<file path="src/rtl/adder_arb_ctrl_pkg.sv">
// Shared constants and types for the adder arbitration front-end:
// FSM state encodings, adder width and the in-flight tag layout.
package adder_arb_ctrl_pkg;

  localparam int ADD_W     = 32;
  localparam int TAG_IDX_W = 3;  // wide enough for up to 8 requesters

  typedef enum logic [1:0] {
    ST_IDLE = 2'd0,
    ST_WAIT = 2'd1,
    ST_LOCK = 2'd2
  } st_t;

  typedef struct packed {
    logic                 valid;
    logic [TAG_IDX_W-1:0] idx;
    logic                 chain;
  } tag_t;

endpackage

</file>
<file path="src/rtl/adder_arb_ctrl_if.sv">
// Requester and adder-side bus of adder_arb_ctrl. The slave modport is the
// controller; the master modport is the requester/adder environment.
interface adder_arb_ctrl_if #(
  parameter int N = 4,
  parameter int W = 32
);
  // A request transfers in any cycle where req_valid[i] & req_ready[i]; the
  // requester holds its fields stable while valid is high and not yet ready.
  logic [N-1:0]   req_valid;
  logic [N-1:0]   req_ready;
  logic [N*W-1:0] req_a;
  logic [N*W-1:0] req_b;
  logic [N-1:0]   req_cin;
  logic [N-1:0]   req_chain;
  logic [W-1:0]   add_a;
  logic [W-1:0]   add_b;
  logic           add_cin;
  logic [W-1:0]   add_s;
  logic           add_cout;
  logic [N-1:0]   rsp_valid;
  logic [W-1:0]   rsp_sum;
  logic           rsp_cout;

  modport slave (
    input  req_valid, req_a, req_b, req_cin, req_chain, add_s, add_cout,
    output req_ready, add_a, add_b, add_cin, rsp_valid, rsp_sum, rsp_cout
  );

  modport master (
    output req_valid, req_a, req_b, req_cin, req_chain, add_s, add_cout,
    input  req_ready, add_a, add_b, add_cin, rsp_valid, rsp_sum, rsp_cout
  );
endinterface

</file>
<file path="src/rtl/adder_arb_ctrl_rr_arbiter.sv">
// Grant logic for adder_arb_ctrl. RR_ARB_EN selects round-robin from an
// internal pointer; otherwise fixed priority, lowest index first.
module rr_arbiter #(
  parameter int N  = 4,
  parameter int IW = (N > 1) ? $clog2(N) : 1
) (
  input  logic          clk,
  input  logic          rst_n,
  input  logic [N-1:0]  req,
  input  logic          en,
  output logic [N-1:0]  grant,
  output logic [IW-1:0] grant_idx
);

`ifdef RR_ARB_EN
  logic [IW-1:0] ptr_q;
  logic          found;

  // Two passes: indices at/after the pointer first, then the wrapped ones.
  always_comb begin
    grant     = '0;
    grant_idx = '0;
    found     = 1'b0;
    for (int i = 0; i < N; i++) begin
      if (!found && req[i] && (i >= int'(ptr_q))) begin
        found     = 1'b1;
        grant[i]  = 1'b1;
        grant_idx = IW'(i);
      end
    end
    for (int i = 0; i < N; i++) begin
      if (!found && req[i]) begin
        found     = 1'b1;
        grant[i]  = 1'b1;
        grant_idx = IW'(i);
      end
    end
  end

  always_ff @(posedge clk or negedge rst_n) begin
    if (!rst_n) begin
      ptr_q <= '0;
    end else if (en) begin
      ptr_q <= (grant_idx == IW'(N - 1)) ? '0 : grant_idx + IW'(1);
    end
  end
`else
  logic unused_ok;
  assign unused_ok = ^{clk, rst_n, en};

  always_comb begin
    grant     = '0;
    grant_idx = '0;
    for (int i = N - 1; i >= 0; i--) begin
      if (req[i]) begin
        grant     = '0;
        grant[i]  = 1'b1;
        grant_idx = IW'(i);
      end
    end
  end
`endif

endmodule

</file>
<file path="src/rtl/adder_arb_ctrl.sv">
// Arbitration/sequencing front-end for a shared registered adder, with
// locked multi-word carry chains. Grant policy set by RR_ARB_EN (rr_arbiter).
module adder_arb_ctrl
  import adder_arb_ctrl_pkg::*;
#(
  parameter int N       = 4,
  parameter int W       = ADD_W,
  parameter int ADD_LAT = 1
) (
  input  logic             clk,
  input  logic             rst_n,
  adder_arb_ctrl_if.slave  bus,
  output logic             busy,
  output st_t              state
);

  localparam int IW = (N > 1) ? $clog2(N) : 1;

  st_t           state_q, state_d;
  logic [IW-1:0] owner_q, owner_d;
  logic          carry_q;
  logic [N-1:0]  grant, ready;
  logic [IW-1:0] grant_idx, acc_idx;
  logic          accept, acc_chain, sel_cin, arb_en, owner_ret;
  logic [W-1:0]  sel_a, sel_b;
  tag_t          tag_in, tag_ret;
  tag_t          tag_q [ADD_LAT+1];

  rr_arbiter #(.N(N), .IW(IW)) u_arb (
    .clk       (clk),
    .rst_n     (rst_n),
    .req       (bus.req_valid),
    .en        (arb_en),
    .grant     (grant),
    .grant_idx (grant_idx)
  );

  // Ready is forced low while reset is held so no transfer can be seen.
  always_comb begin
    ready = '0;
    if (rst_n) begin
      case (state_q)
        ST_IDLE: ready = grant;
        ST_LOCK: begin
          for (int i = 0; i < N; i++) begin
            if (IW'(i) == owner_q) ready[i] = bus.req_valid[i];
          end
        end
        default: ready = '0;
      endcase
    end
  end

  assign bus.req_ready = ready;
  assign accept        = |(bus.req_valid & ready);
  assign arb_en        = accept && (state_q == ST_IDLE);

  always_comb begin
    sel_a     = '0;
    sel_b     = '0;
    sel_cin   = 1'b0;
    acc_chain = 1'b0;
    acc_idx   = '0;
    for (int i = 0; i < N; i++) begin
      if (bus.req_valid[i] && ready[i]) begin
        sel_a     = bus.req_a[i*W +: W];
        sel_b     = bus.req_b[i*W +: W];
        sel_cin   = bus.req_cin[i];
        acc_chain = bus.req_chain[i];
        acc_idx   = IW'(i);
      end
    end
  end

  always_comb begin
    tag_in       = '0;
    tag_in.valid = accept;
    tag_in.idx   = TAG_IDX_W'(acc_idx);
    tag_in.chain = acc_chain;
  end

  assign tag_ret   = tag_q[ADD_LAT];
  assign owner_ret = tag_ret.valid && tag_ret.chain &&
                     (tag_ret.idx == TAG_IDX_W'(owner_q));

  always_comb begin
    state_d = state_q;
    owner_d = owner_q;
    case (state_q)
      ST_IDLE: begin
        if (accept && acc_chain) begin
          state_d = ST_WAIT;
          owner_d = grant_idx;
        end
      end
      ST_WAIT: if (owner_ret) state_d = ST_LOCK;
      ST_LOCK: if (accept) state_d = acc_chain ? ST_WAIT : ST_IDLE;
      default: state_d = ST_IDLE;
    endcase
  end

  always_ff @(posedge clk or negedge rst_n) begin
    if (!rst_n) begin
      state_q     <= ST_IDLE;
      owner_q     <= '0;
      carry_q     <= 1'b0;
      bus.add_a   <= '0;
      bus.add_b   <= '0;
      bus.add_cin <= 1'b0;
      for (int k = 0; k <= ADD_LAT; k++) tag_q[k] <= '0;
    end else begin
      state_q <= state_d;
      owner_q <= owner_d;
      if ((state_q == ST_WAIT) && owner_ret) carry_q <= bus.add_cout;
      if (accept) begin
        bus.add_a   <= sel_a;
        bus.add_b   <= sel_b;
        bus.add_cin <= (state_q == ST_LOCK) ? carry_q : sel_cin;
      end
      tag_q[0] <= tag_in;
      for (int k = 1; k <= ADD_LAT; k++) tag_q[k] <= tag_q[k-1];
    end
  end

  // The sum and carry pass straight through; only the tag decides the owner.
  always_comb begin
    bus.rsp_valid = '0;
    for (int i = 0; i < N; i++) begin
      if (tag_ret.valid && (tag_ret.idx == TAG_IDX_W'(i))) bus.rsp_valid[i] = 1'b1;
    end
  end

  assign bus.rsp_sum  = bus.add_s;
  assign bus.rsp_cout = bus.add_cout;

  always_comb begin
    busy = (state_q != ST_IDLE);
    for (int k = 0; k <= ADD_LAT; k++) busy = busy | tag_q[k].valid;
  end

  assign state = state_q;

endmodule
</file>
<file path="src/flat_wrapper.sv">
// flat-port wrapper written by rule: the top's interface ports become plain ports
module adder_arb_ctrl_flat import adder_arb_ctrl_pkg::*;
#(
  parameter int N       = 4,
  parameter int W       = ADD_W,
  parameter int ADD_LAT = 1
)
  (clk, rst_n, busy, state, bus_req_valid, bus_req_a, bus_req_b, bus_req_cin, bus_req_chain, bus_add_s, bus_add_cout, bus_req_ready, bus_add_a, bus_add_b, bus_add_cin, bus_rsp_valid, bus_rsp_sum, bus_rsp_cout);
  adder_arb_ctrl_if #(.N(N), .W(W)) bus_i ();
  input  logic clk;
  input  logic rst_n;
  output logic busy;
  output st_t state;
  input wire logic [$bits(bus_i.req_valid)-1:0] bus_req_valid;
  input wire logic [$bits(bus_i.req_a)-1:0] bus_req_a;
  input wire logic [$bits(bus_i.req_b)-1:0] bus_req_b;
  input wire logic [$bits(bus_i.req_cin)-1:0] bus_req_cin;
  input wire logic [$bits(bus_i.req_chain)-1:0] bus_req_chain;
  input wire logic [$bits(bus_i.add_s)-1:0] bus_add_s;
  input wire logic [$bits(bus_i.add_cout)-1:0] bus_add_cout;
  output wire logic [$bits(bus_i.req_ready)-1:0] bus_req_ready;
  output wire logic [$bits(bus_i.add_a)-1:0] bus_add_a;
  output wire logic [$bits(bus_i.add_b)-1:0] bus_add_b;
  output wire logic [$bits(bus_i.add_cin)-1:0] bus_add_cin;
  output wire logic [$bits(bus_i.rsp_valid)-1:0] bus_rsp_valid;
  output wire logic [$bits(bus_i.rsp_sum)-1:0] bus_rsp_sum;
  output wire logic [$bits(bus_i.rsp_cout)-1:0] bus_rsp_cout;
  assign bus_i.req_valid = bus_req_valid;
  assign bus_i.req_a = bus_req_a;
  assign bus_i.req_b = bus_req_b;
  assign bus_i.req_cin = bus_req_cin;
  assign bus_i.req_chain = bus_req_chain;
  assign bus_i.add_s = bus_add_s;
  assign bus_i.add_cout = bus_add_cout;
  assign bus_req_ready = bus_i.req_ready;
  assign bus_add_a = bus_i.add_a;
  assign bus_add_b = bus_i.add_b;
  assign bus_add_cin = bus_i.add_cin;
  assign bus_rsp_valid = bus_i.rsp_valid;
  assign bus_rsp_sum = bus_i.rsp_sum;
  assign bus_rsp_cout = bus_i.rsp_cout;
  adder_arb_ctrl #(.N(N), .W(W), .ADD_LAT(ADD_LAT)) u_core (.clk(clk), .rst_n(rst_n), .bus(bus_i), .busy(busy), .state(state));
endmodule
</file>
<file path="config.mk">
export PLATFORM = ihp-sg13g2
export DESIGN_NAME = adder_arb_ctrl_flat
export DESIGN_NICKNAME = d
export VERILOG_FILES = /design/src/rtl/adder_arb_ctrl_pkg.sv /design/src/rtl/adder_arb_ctrl_if.sv /design/src/rtl/adder_arb_ctrl_rr_arbiter.sv /design/src/rtl/adder_arb_ctrl.sv /design/src/flat_wrapper.sv
export SDC_FILE = /design/constraint.sdc
export NUM_CORES = 1
export LEC_CHECK = 0
export BUFFER_PORTS_ARGS = -buffer_cell sg13g2_buf_2
export CAP_MARGIN = 20
export CORE_MARGIN = 24
export CORE_UTILIZATION = 39
export CTS_BUF_LIST = sg13g2_buf_4
export DETAILED_ROUTE_END_ITERATION = 8
export PLACE_DENSITY = 0.8
export SETUP_SLACK_MARGIN = 0.2
export SLEW_MARGIN = 20
export SYNTH_ARGS = -nofsm -noshare
export SYNTH_HDL_FRONTEND = slang
export SYNTH_SLANG_ARGS = --single-unit
</file>
<file path="constraint.sdc">
create_clock -name clk -period 1.1 [get_ports clk]
set_input_delay 0.22 -clock clk [delete_from_list [all_inputs] [get_ports clk]]
set_output_delay 0.22 -clock clk [all_outputs]
set_load 0.01 [all_outputs]
</file>
==> impl_metrics.env, run 1 <==
export IMPL_yosys_area_top_type="dfrbpq_1"
export IMPL_insertion_delay_ps=290
export IMPL_grt_max_degree=17
export IMPL_hold_depth=3
export IMPL_internal_power_mw=9.99
export IMPL_hold_class="in -> reg"
export IMPL_synthToLayoutAreaGrowth_pct=66.5
export IMPL_htreeDepth=4
export IMPL_netlist_area_um2=8400
export IMPL_tapCellCount=0
export IMPL_dieArea_um2=37900
export IMPL_p_total_mw=13.9
export IMPL_gr_total_overflow=0
export IMPL_routabilityCongestion=0.613
export IMPL_root_buffer="buf_4"
export IMPL_synth_top_cell_area_share=0.455
export IMPL_firstDrtPassIters=5
export IMPL_synth_avg_cell_area_um2=15.6
export IMPL_cellLeakagePower_nw=595
export IMPL_ant_nets=0
export IMPL_drv_fanout=1
export IMPL_setup_viol=77
export IMPL_slew_violations=0
export IMPL_period_needed_ps=1460
export IMPL_pin_count=412
export IMPL_muxShareOfSynthArea=0.00432
export IMPL_clk_pin_slew_ps=50
export IMPL_power_switching_mw=3.88
export IMPL_critPathKind="reg -> reg"
export IMPL_final_setup_tns_ps=-20170
export IMPL_vias=5781
export IMPL_nNetsFinal=1268
export IMPL_vias_per_cell=5.92
export IMPL_grt_busiest_layer="Metal2"
export IMPL_start_kind="flip-flop"
export IMPL_period_share=1.33
export IMPL_dieHeight_um=195
export IMPL_whs_ps=181
export IMPL_cts_tree="done"
export IMPL_ir_drop_v=0.0136
export IMPL_required_ps=1250
export IMPL_max_freq_ghz=0.684
export IMPL_finalHoldViolations=0
export IMPL_initial_utilization=0.400
export IMPL_use_metal2=0.271
export IMPL_cts_buffer_depth=2
export IMPL_wl_mm=32.3
export IMPL_route_detailed_drc=0
export IMPL_power_share_sequential=0.451
export IMPL_die_width_um=195
export IMPL_p_clk_frac=0.095
export IMPL_diodes=0
export IMPL_pwr_share_comb=0.454
export IMPL_metal4_usage=0.00700
export IMPL_metal3_usage=0.165
export IMPL_coreArea_um2=21000
export IMPL_grt_pass1_wl_mm=45.8
export IMPL_cts_sinks=78
export IMPL_rsz0062_at_grt="true"
export IMPL_slew_headroom=0.910
export IMPL_final_util=0.665
export IMPL_synth_comb_area_leader="simple AND/OR/NAND/NOR gates"
export IMPL_drv_cap=0
export IMPL_synth_xor_area_frac=0.00346
export IMPL_hpwl_mm=25.4
export IMPL_grt_pass1_vias=6002
export IMPL_fin_worst_skew_ps=9.38
export IMPL_tightestPinTransition_ps=227
export IMPL_pwr_density_cell_nw_per_um2=991
export IMPL_yosys_cell_types_count=26
export IMPL_synthCells=540
export IMPL_final_common_cell="buf_2"
export IMPL_antenna_found_initial=0
export IMPL_drtIter0Drc=354
export IMPL_grt_usage=0.108
export IMPL_netSwitchingFraction=0.280
export IMPL_ys_seq_elements=78
export IMPL_yosys_warnings=1
export IMPL_worst_ep_arrival_time_ps=1610
export IMPL_nFillCells=1001
export IMPL_synth_nets=843
export IMPL_numPortBuffers=347
export IMPL_status="finished, violations left"
export IMPL_violations="fanout limit, setup timing"
export IMPL_ys_top_cells_by_area="dfrbpq_1 45%, a22oi_1 17%, nand3_1 7.3%"
export IMPL_synth_compound_area_share=0.183
export IMPL_synthSimpleGateAreaFrac=0.235
export IMPL_rows=38
export IMPL_r2r_cells=10
export IMPL_wl_per_cell_um=33.1
export IMPL_end_kind="flip-flop"
export IMPL_drive_gt1_frac=0.510
export IMPL_layout_common_cells="363 x buf_2, 132 x a22oi_1, 70 x dfrbpq_1"
export IMPL_ys_seq_area_frac=0.455
export IMPL_cp_max_fo=8
export IMPL_setup_slack_ps=-362
export IMPL_numCtsBuffers=17
-- worst paths after layout --
path                       slack [ps]                    to             from
min                               180        u_core.carry_q     bus_add_cout
max in group asynchronous         230  u_core.bus.add_a[17]            rst_n
min reg2reg                       200       u_core.tag_q[0]  u_core.tag_q[5]
max reg2reg                      -360  u_core.bus.add_a[19]  u_core.state[1]
min in group asynchronous         350   u_core.bus.add_b[9]            rst_n
max                              -360  u_core.bus.add_a[19]  u_core.state[1]
-- power groups by stage --
stage / sequential [mW] / combinational [mW] / clock, mW
after floorplan: 6.39 / 2.41 / 0
after global placement: 6.21 / 4.64 / 0
after detailed placement: 6.25 / 4.73 / 0
after CTS: 6.23 / 5.74 / 1.34
after global routing: 6.38 / 6.75 / 1.47
final: 6.26 / 6.30 / 1.32
-- critical path, stage by stage, from the launching register on --
cell and delay (ps):
dfrbpq_2 220, buf_1 90, o21ai_1 60, and4_1 120
buf_1 80, or4_1 290, buf_8 130, buf_16 80
buf_16 70, nand3_1 50, nor2b_1 140
-- cell usage after synthesis, drive strengths merged --
library cell / instances
nor3: 4
o21ai: 4
buf: 84
inv: 6
nand3: 68
and4: 1
nand3b: 6
a21oi: 6
xor2: 2
nor2: 66
or3: 1
mux2: 2
a21o: 1
a22oi: 132
or2: 4
nor2b: 64
or4: 3
dfrbpq: 78
nand2: 3
nand4: 2
and3: 3
-- cells by family after synthesis --
logic type | after synthesis
AOI/OAI and AO/OA | 143
xor gates and xnor gates | 2
buffers and inverters | 90
DFF | 78
muxes | 2
and+or+nand+nor | 225
-- stage by stage --
step	setup WS, ps	cells	cell area (um^2)
final	-362	977	14000
after global placement	-242	911	12000
after CTS	-258	969	13600
after floorplan	-67.1	540	8440
after global routing	-457	977	14000
after detailed placement	-257	911	12000
-- registers in the layout (all words and copies together) (netlist names) --
name	flops
u_core.carry_q	1
u_core.tag_q	8
u_core.owner_q	2
u_core.bus.add_cin	1
u_core.bus.add_a	32
u_core.bus.add_b	32
u_core.state	2
-- repair_timing --
| item | in CTS | in global routing |
|---|---|---|
| pin swaps | 10 | 12 |
| hold buffers | 0 | 0 |
| endpoints found under the setup margin | 98 | 102 |
| setup buffers | 27 | 8 |
| gates resized for setup | 110 | 38 |
-- routing by layer --
layer	routed length, um	share of wire
Metal5	21	0.00065
Metal2	16700	0.52
Metal3	13800	0.43
Metal4	1830	0.056
-- cell type report --
class | count | area, um^2 | share of cell area
timing repair buffer | 490 | 6090 | 0.435
clock inverter | 14 | 76.2 | 0.00545
inverter | 6 | 41.7 | 0.00298
multi-input combinational | 372 | 3710 | 0.265
sequential | 78 | 3840 | 0.274
clock buffer | 17 | 247 | 0.0176
No activity file was read; power rests on OpenSTA's default activity.
==> run 2, diff against run 1 <==
Settings changed: CORE_ASPECT_RATIO set to 1.1, PLACE_DENSITY 0.8 to 0.82.
==> run 2 against run 1 <==
Effect of this change:
- the run still ends with fanout limit, setup timing unresolved
- non-clock buffer count is 10 higher
- critical path depth decreased by 1
- clock skew fell by 1.8 ps
- final cell count grew 1.1%
- total power down 1.0%
- critical endpoint is now u_core.bus.add_b[6]
- sequential share of layout area decreased by 0.074 points
- clock power is essentially flat
- fmax increased by 10%
==> impl_metrics.env, run 2 (synthesis gave the netlist of run 1 again) <==
export IMPL_status="finished, violations left"
export IMPL_violations="fanout limit, setup timing"
export IMPL_slew_violations=0
export IMPL_clk_pin_slew_ps=50
export IMPL_cp_top_family="simple AND/OR/NAND/NOR gates"
export IMPL_cts_sinks=78
export IMPL_tapCellCount=0
export IMPL_max_freq_ghz=0.754
export IMPL_p_total_mw=13.7
export IMPL_dieArea_um2=38000
export IMPL_critPathKind="reg -> reg"
export IMPL_numCtsBuffers=17
export IMPL_pre_cts_ws_ps=-232
export IMPL_cp_max_fo=8
export IMPL_htreeDepth=4
export IMPL_hpwl_mm=25.9
export IMPL_firstDrtPassIters=4
export IMPL_cellLeakagePower_nw=596
export IMPL_required_ps=1260
export IMPL_final_common_cell="buf_2"
export IMPL_period_needed_ps=1330
export IMPL_rows=40
export IMPL_pwr_density_cell_nw_per_um2=978
export IMPL_start_kind="flip-flop"
export IMPL_tightestPinTransition_ps=216
export IMPL_path_buf_inv=4
export IMPL_cts_tree="done"
export IMPL_slew_headroom=0.914
export IMPL_hold_class="in -> reg"
export IMPL_top_regs="u_core.bus.add_a: 32 flops, u_core.bus.add_b: 32 flops, u_core.tag_q: 8 flops"
export IMPL_initial_utilization=0.398
export IMPL_crit_path_top_delay_cell="or4_1"
export IMPL_drv_fanout=1
export IMPL_setup_viol=78
export IMPL_placedCellCount=926
export IMPL_final_util=0.664
export IMPL_grt_usage=0.107
export IMPL_coreArea_um2=21100
export IMPL_wl_per_cell_um=32.2
export IMPL_grt_max_degree=17
export IMPL_cp_slowest_stage_delay_ps=240
export IMPL_diodes=0
export IMPL_setup_slack_ps=-226
export IMPL_die_width_um=188
export IMPL_antenna_found_initial=0
export IMPL_critPathMostFrequentCell="buf_8"
export IMPL_root_buffer="buf_4"
export IMPL_gr_total_overflow=0
export IMPL_final_cells=988
export IMPL_pin_count=412
export IMPL_ir_drop_v=0.0141
export IMPL_rsz0062_at_grt="true"
export IMPL_routabilityCongestion=0.629
export IMPL_holdBufCountCts=0
export IMPL_ant_nets=0
export IMPL_grt_pass1_wl_mm=45.5
export IMPL_drive_gt1_frac=0.518
export IMPL_route_detailed_drc=0
export IMPL_wl_mm=31.8
export IMPL_finalHoldViolations=0
export IMPL_vias=5809
export IMPL_fin_worst_skew_ps=7.55
export IMPL_crit_path_cell_trace="or3_1 -> a21oi_2 -> buf_1 -> or4_1 -> buf_8 -> buf_8 -> buf_16 -> nand3_1 -> nor2b_1"
export IMPL_dieHeight_um=202
export IMPL_numPortBuffers=347
export IMPL_place_area_um2=12100
export IMPL_vias_per_cell=5.88
export IMPL_layout_common_cells="362 x buf_2, 132 x a22oi_1, 70 x dfrbpq_1"
export IMPL_cts_buffer_depth=2
export IMPL_nNetsFinal=1278
export IMPL_drv_cap=0
export IMPL_drtIter0Drc=373
export IMPL_worst_ep_arrival_time_ps=1490
export IMPL_period_share=1.21
export IMPL_final_area_um2=14000
export IMPL_insertion_delay_ps=280
export IMPL_end_kind="flip-flop"
export IMPL_grt_pass1_vias=5946
export IMPL_synthToLayoutAreaGrowth_pct=67.0
export IMPL_nFillCells=1002
==> run 2: cell type report <==
type	count	area [um^2]	share of cell area
repair buffers	500	6070	0.433
clock inverters	15	81.6	0.00582
clock buffers	17	247	0.0176
inverters	6	41.7	0.00297
flip-flops and latches	78	3840	0.273
multi-input cells	372	3750	0.267
==> run 2: where the power goes <==
part | internal, mW | total [mW] | switching, mW
combinational | 3.59 | 6.17 | 2.58
sequential | 5.72 | 6.27 | 0.544
clock | 0.604 | 1.29 | 0.689
==> run 2: through the flow <==
| step | hold WS (ps) | TNS, ps |
|---|---|---|
| finish | 169 | -13600 |
| global route | 137 | -22820 |
| CTS | 148 | -11450 |
| detailed placement | 187 | -14590 |
| global placement | 184 | -13300 |
| floorplan | 184 | -3240 |
==> run 2: worst paths after layout <==
path	from	end	slack, ps	cells past startpoint
hold / removal	bus_add_cout	u_core.carry_q	170	3
min in group asynchronous	rst_n	u_core.bus.add_b[8]	270	2
hold reg to reg	u_core.tag_q[5]	u_core.tag_q[0]	200	0
setup reg to reg	u_core.state[1]	u_core.bus.add_b[6]	-230	9
setup / recovery	u_core.state[1]	u_core.bus.add_b[6]	-230	9
max in group asynchronous	rst_n	u_core.bus.add_b[2]	220	4
==> run 2: repair_timing <==
| action | CTS | global route |
|---|---|---|
| setup buffers | 27 | 3 |
| setup endpoints to repair | 85 | 102 |
| resized for setup | 136 | 23 |
| pin swaps | 27 | 9 |
==> run 2: worst reg2reg max path, delay by kind of cell (launching register included) <==
family	cells	stage delay, ps
compound gates	1	80
buf+inv	4	400
flops	1	230
simple gates	4	480
==> run 2: layer usage <==
layer | GRT usage | routed length (um) | vias to the layer above
Metal1 | - | - | 2882
Metal2 | 0.274 | 16800 | 2661
Metal3 | 0.160 | 13100 | 264
Metal4 | 0.00810 | 1810 | 2
Metal5 | 0 | 36 | -
==> run 3, diff against run 2 <==
Settings changed: CORE_ASPECT_RATIO 1.1 to 0.9.
==> run 3 against run 2 <==
Effect of this change:
- the run still ends with fanout limit, setup timing unresolved
- flip-flop and latch count unchanged
- final cell count up 2.0%
- clock skew up 1.7 ps
- critical endpoint is now u_core.bus.add_cin
- worst hold slack got worse by 18 ps
- sequential share of layout area down 1.6 points
- via count is 2.9% higher
- count of clock-buffer cells in the layout unchanged
- fmax shrank 4.7%
- total power rose by 9.0%
- cell area up 6.3%
- clock power is essentially flat
- first-iteration DRC count is 5.1% higher
==> impl_metrics.env, run 3 (synthesis gave the netlist of run 1 again) <==
export IMPL_finalHoldViolations=0
export IMPL_pin_count=412
export IMPL_insertion_delay_ps=290
export IMPL_final_cells=1008
export IMPL_critPathMostFrequentCell="buf_1"
export IMPL_hold_class="in -> async"
export IMPL_setup_viol=78
export IMPL_grt_usage=0.109
export IMPL_pwr_density_cell_nw_per_um2=1000
export IMPL_crit_path_cell_trace="buf_2 -> buf_1 -> buf_1 -> buf_1 -> buf_1 -> buf_1 -> buf_2 -> buf_8 -> buf_16 -> inv_8 -> nand2_2 -> a22oi_1 -> a21oi_1 -> mux2_1"
export IMPL_vias_per_cell=5.93
export IMPL_setup_slack_ps=-292
export IMPL_critPathKind="reg -> reg"
export IMPL_antenna_found_initial=0
export IMPL_cts_sinks=78
export IMPL_nNetsFinal=1298
export IMPL_routabilityCongestion=0.625
export IMPL_tapCellCount=0
export IMPL_die_width_um=203
export IMPL_max_freq_ghz=0.718
export IMPL_metal4_length_mm=2.10
export IMPL_ant_nets=0
export IMPL_metal3_length_mm=14.2
export IMPL_wl_per_cell_um=33.5
export IMPL_vias=5976
export IMPL_numPortBuffers=347
export IMPL_synthToLayoutAreaGrowth_pct=77.5
export IMPL_end_kind="flip-flop"
export IMPL_drv_fanout=1
export IMPL_placedCellCount=924
export IMPL_grt_pass1_wl_mm=46.5
export IMPL_worst_ep_arrival_time_ps=1560
export IMPL_violations="fanout limit, setup timing"
export IMPL_final_common_cell="buf_2"
export IMPL_status="finished, violations left"
export IMPL_wl_mm=33.8
export IMPL_layout_common_cells="368 x buf_2, 132 x a22oi_1, 71 x dfrbpq_1"
export IMPL_wl_metal2_mm=17.4
export IMPL_fin_worst_skew_ps=9.23
export IMPL_diodes=0
export IMPL_cp_max_fo=8
export IMPL_period_share=1.27
export IMPL_top_regs="u_core.bus.add_a: 32 flops, u_core.bus.add_b: 32 flops, u_core.tag_q: 8 flops"
export IMPL_period_needed_ps=1390
export IMPL_htreeDepth=4
export IMPL_cts_tree="done"
export IMPL_whs_ps=152
export IMPL_start_kind="flip-flop"
export IMPL_final_util=0.709
export IMPL_tightestPinTransition_ps=238
export IMPL_drtIter0Drc=392
export IMPL_rsz0062_at_grt="true"
export IMPL_nFillCells=915
export IMPL_coreArea_um2=21000
export IMPL_cts_buffer_depth=2
export IMPL_pre_cts_ws_ps=-321
export IMPL_root_buffer="buf_4"
export IMPL_clk_pin_slew_ps=50
export IMPL_dieArea_um2=38000
export IMPL_crit_path_top_delay_cell="dfrbpq_2"
export IMPL_grt_pass1_vias=6013
export IMPL_drive_gt1_frac=0.545
export IMPL_hpwl_mm=26.2
export IMPL_route_detailed_drc=0
export IMPL_rows=36
export IMPL_numCtsBuffers=17
export IMPL_grt_max_degree=17
export IMPL_slew_violations=0
export IMPL_p_total_mw=15.0
export IMPL_firstDrtPassIters=4
export IMPL_dieHeight_um=187
export IMPL_initial_utilization=0.400
export IMPL_cellLeakagePower_nw=566
export IMPL_gr_total_overflow=0
export IMPL_ir_drop_v=0.0288
export IMPL_required_ps=1270
export IMPL_cp_slowest_stage_delay_ps=230
export IMPL_slew_headroom=0.905
export IMPL_drv_cap=0
run 3: cell types whose count changed in the layout (fill, tap and decap cells not counted), moves of 2 or more:
cell	delta
buf_2	+6
nor2b_1	-10
nor2_2	+2
buf_8	+4
nor2b_2	+10
buf_16	+16
nor2_1	-2
buf_1	-7
run 3: stage by stage:
| step | area [um^2] | TNS [ps] |
|---|---|---|
| finish | 14900 | -14790 |
| global route | 14900 | -20040 |
| CTS | 14300 | -11620 |
| detailed placement | 12200 | -18210 |
| global placement | 12200 | -15870 |
| floorplan | 8440 | -3240 |
run 3: worst paths after layout:
| check | cells past startpoint | to | from | slack [ps] |
|---|---|---|---|---|
| hold reg to reg | 0 | u_core.tag_q[0] | u_core.tag_q[5] | 190 |
| setup reg to reg | 14 | u_core.bus.add_cin | u_core.state[1] | -290 |
| hold / removal | 1 | u_core.owner_q[1] | rst_n | 150 |
| max in group asynchronous | 4 | u_core.bus.add_a[31] | rst_n | 250 |
| min in group clk | 3 | u_core.carry_q | bus_add_cout | 160 |
| setup / recovery | 14 | u_core.bus.add_cin | u_core.state[1] | -290 |
run 3: routing by layer:
layer / vias up / track usage / part of all wire
Metal1: 2935 / - / -
Metal5: - / 0 / 0.00041
Metal4: 4 / 0.00628 / 0.062
Metal3: 274 / 0.168 / 0.42
Metal2: 2763 / 0.274 / 0.52
run 3: worst max-delay path, delay by kind of cell, from the launching register on:
family	cells	cell delay (ps)
buffers and inverters	10	680
muxes	1	130
AOI/OAI and AO/OA	2	200
and+or+nand+nor	1	40
DFF	1	230
run 3: power breakdown:
group          total [mW]  switching (mW)  internal, mW
Sequential           6.30           0.575          5.72
Combinational        7.35            2.86          4.49
Clock                1.32           0.716         0.605
Total                15.0            4.15          10.8
run 3: final cells by class:
class | count | area [um^2] | share of cell area
clock buffers | 17 | 247 | 0.0165
clock inverters | 15 | 81.6 | 0.00547
inverters | 6 | 49.0 | 0.00328
multi-input cells | 372 | 3790 | 0.254
flip-flops and latches | 78 | 3830 | 0.257
repair buffers | 520 | 6910 | 0.464
run 3: timing repair:
action	4_1_cts	5_1_grt
gates resized for setup	166	58
hold buffers	0	0
endpoints found under the setup margin	109	92
endpoints found under the hold margin	0	0
setup buffers	33	19
pin swaps	27	46
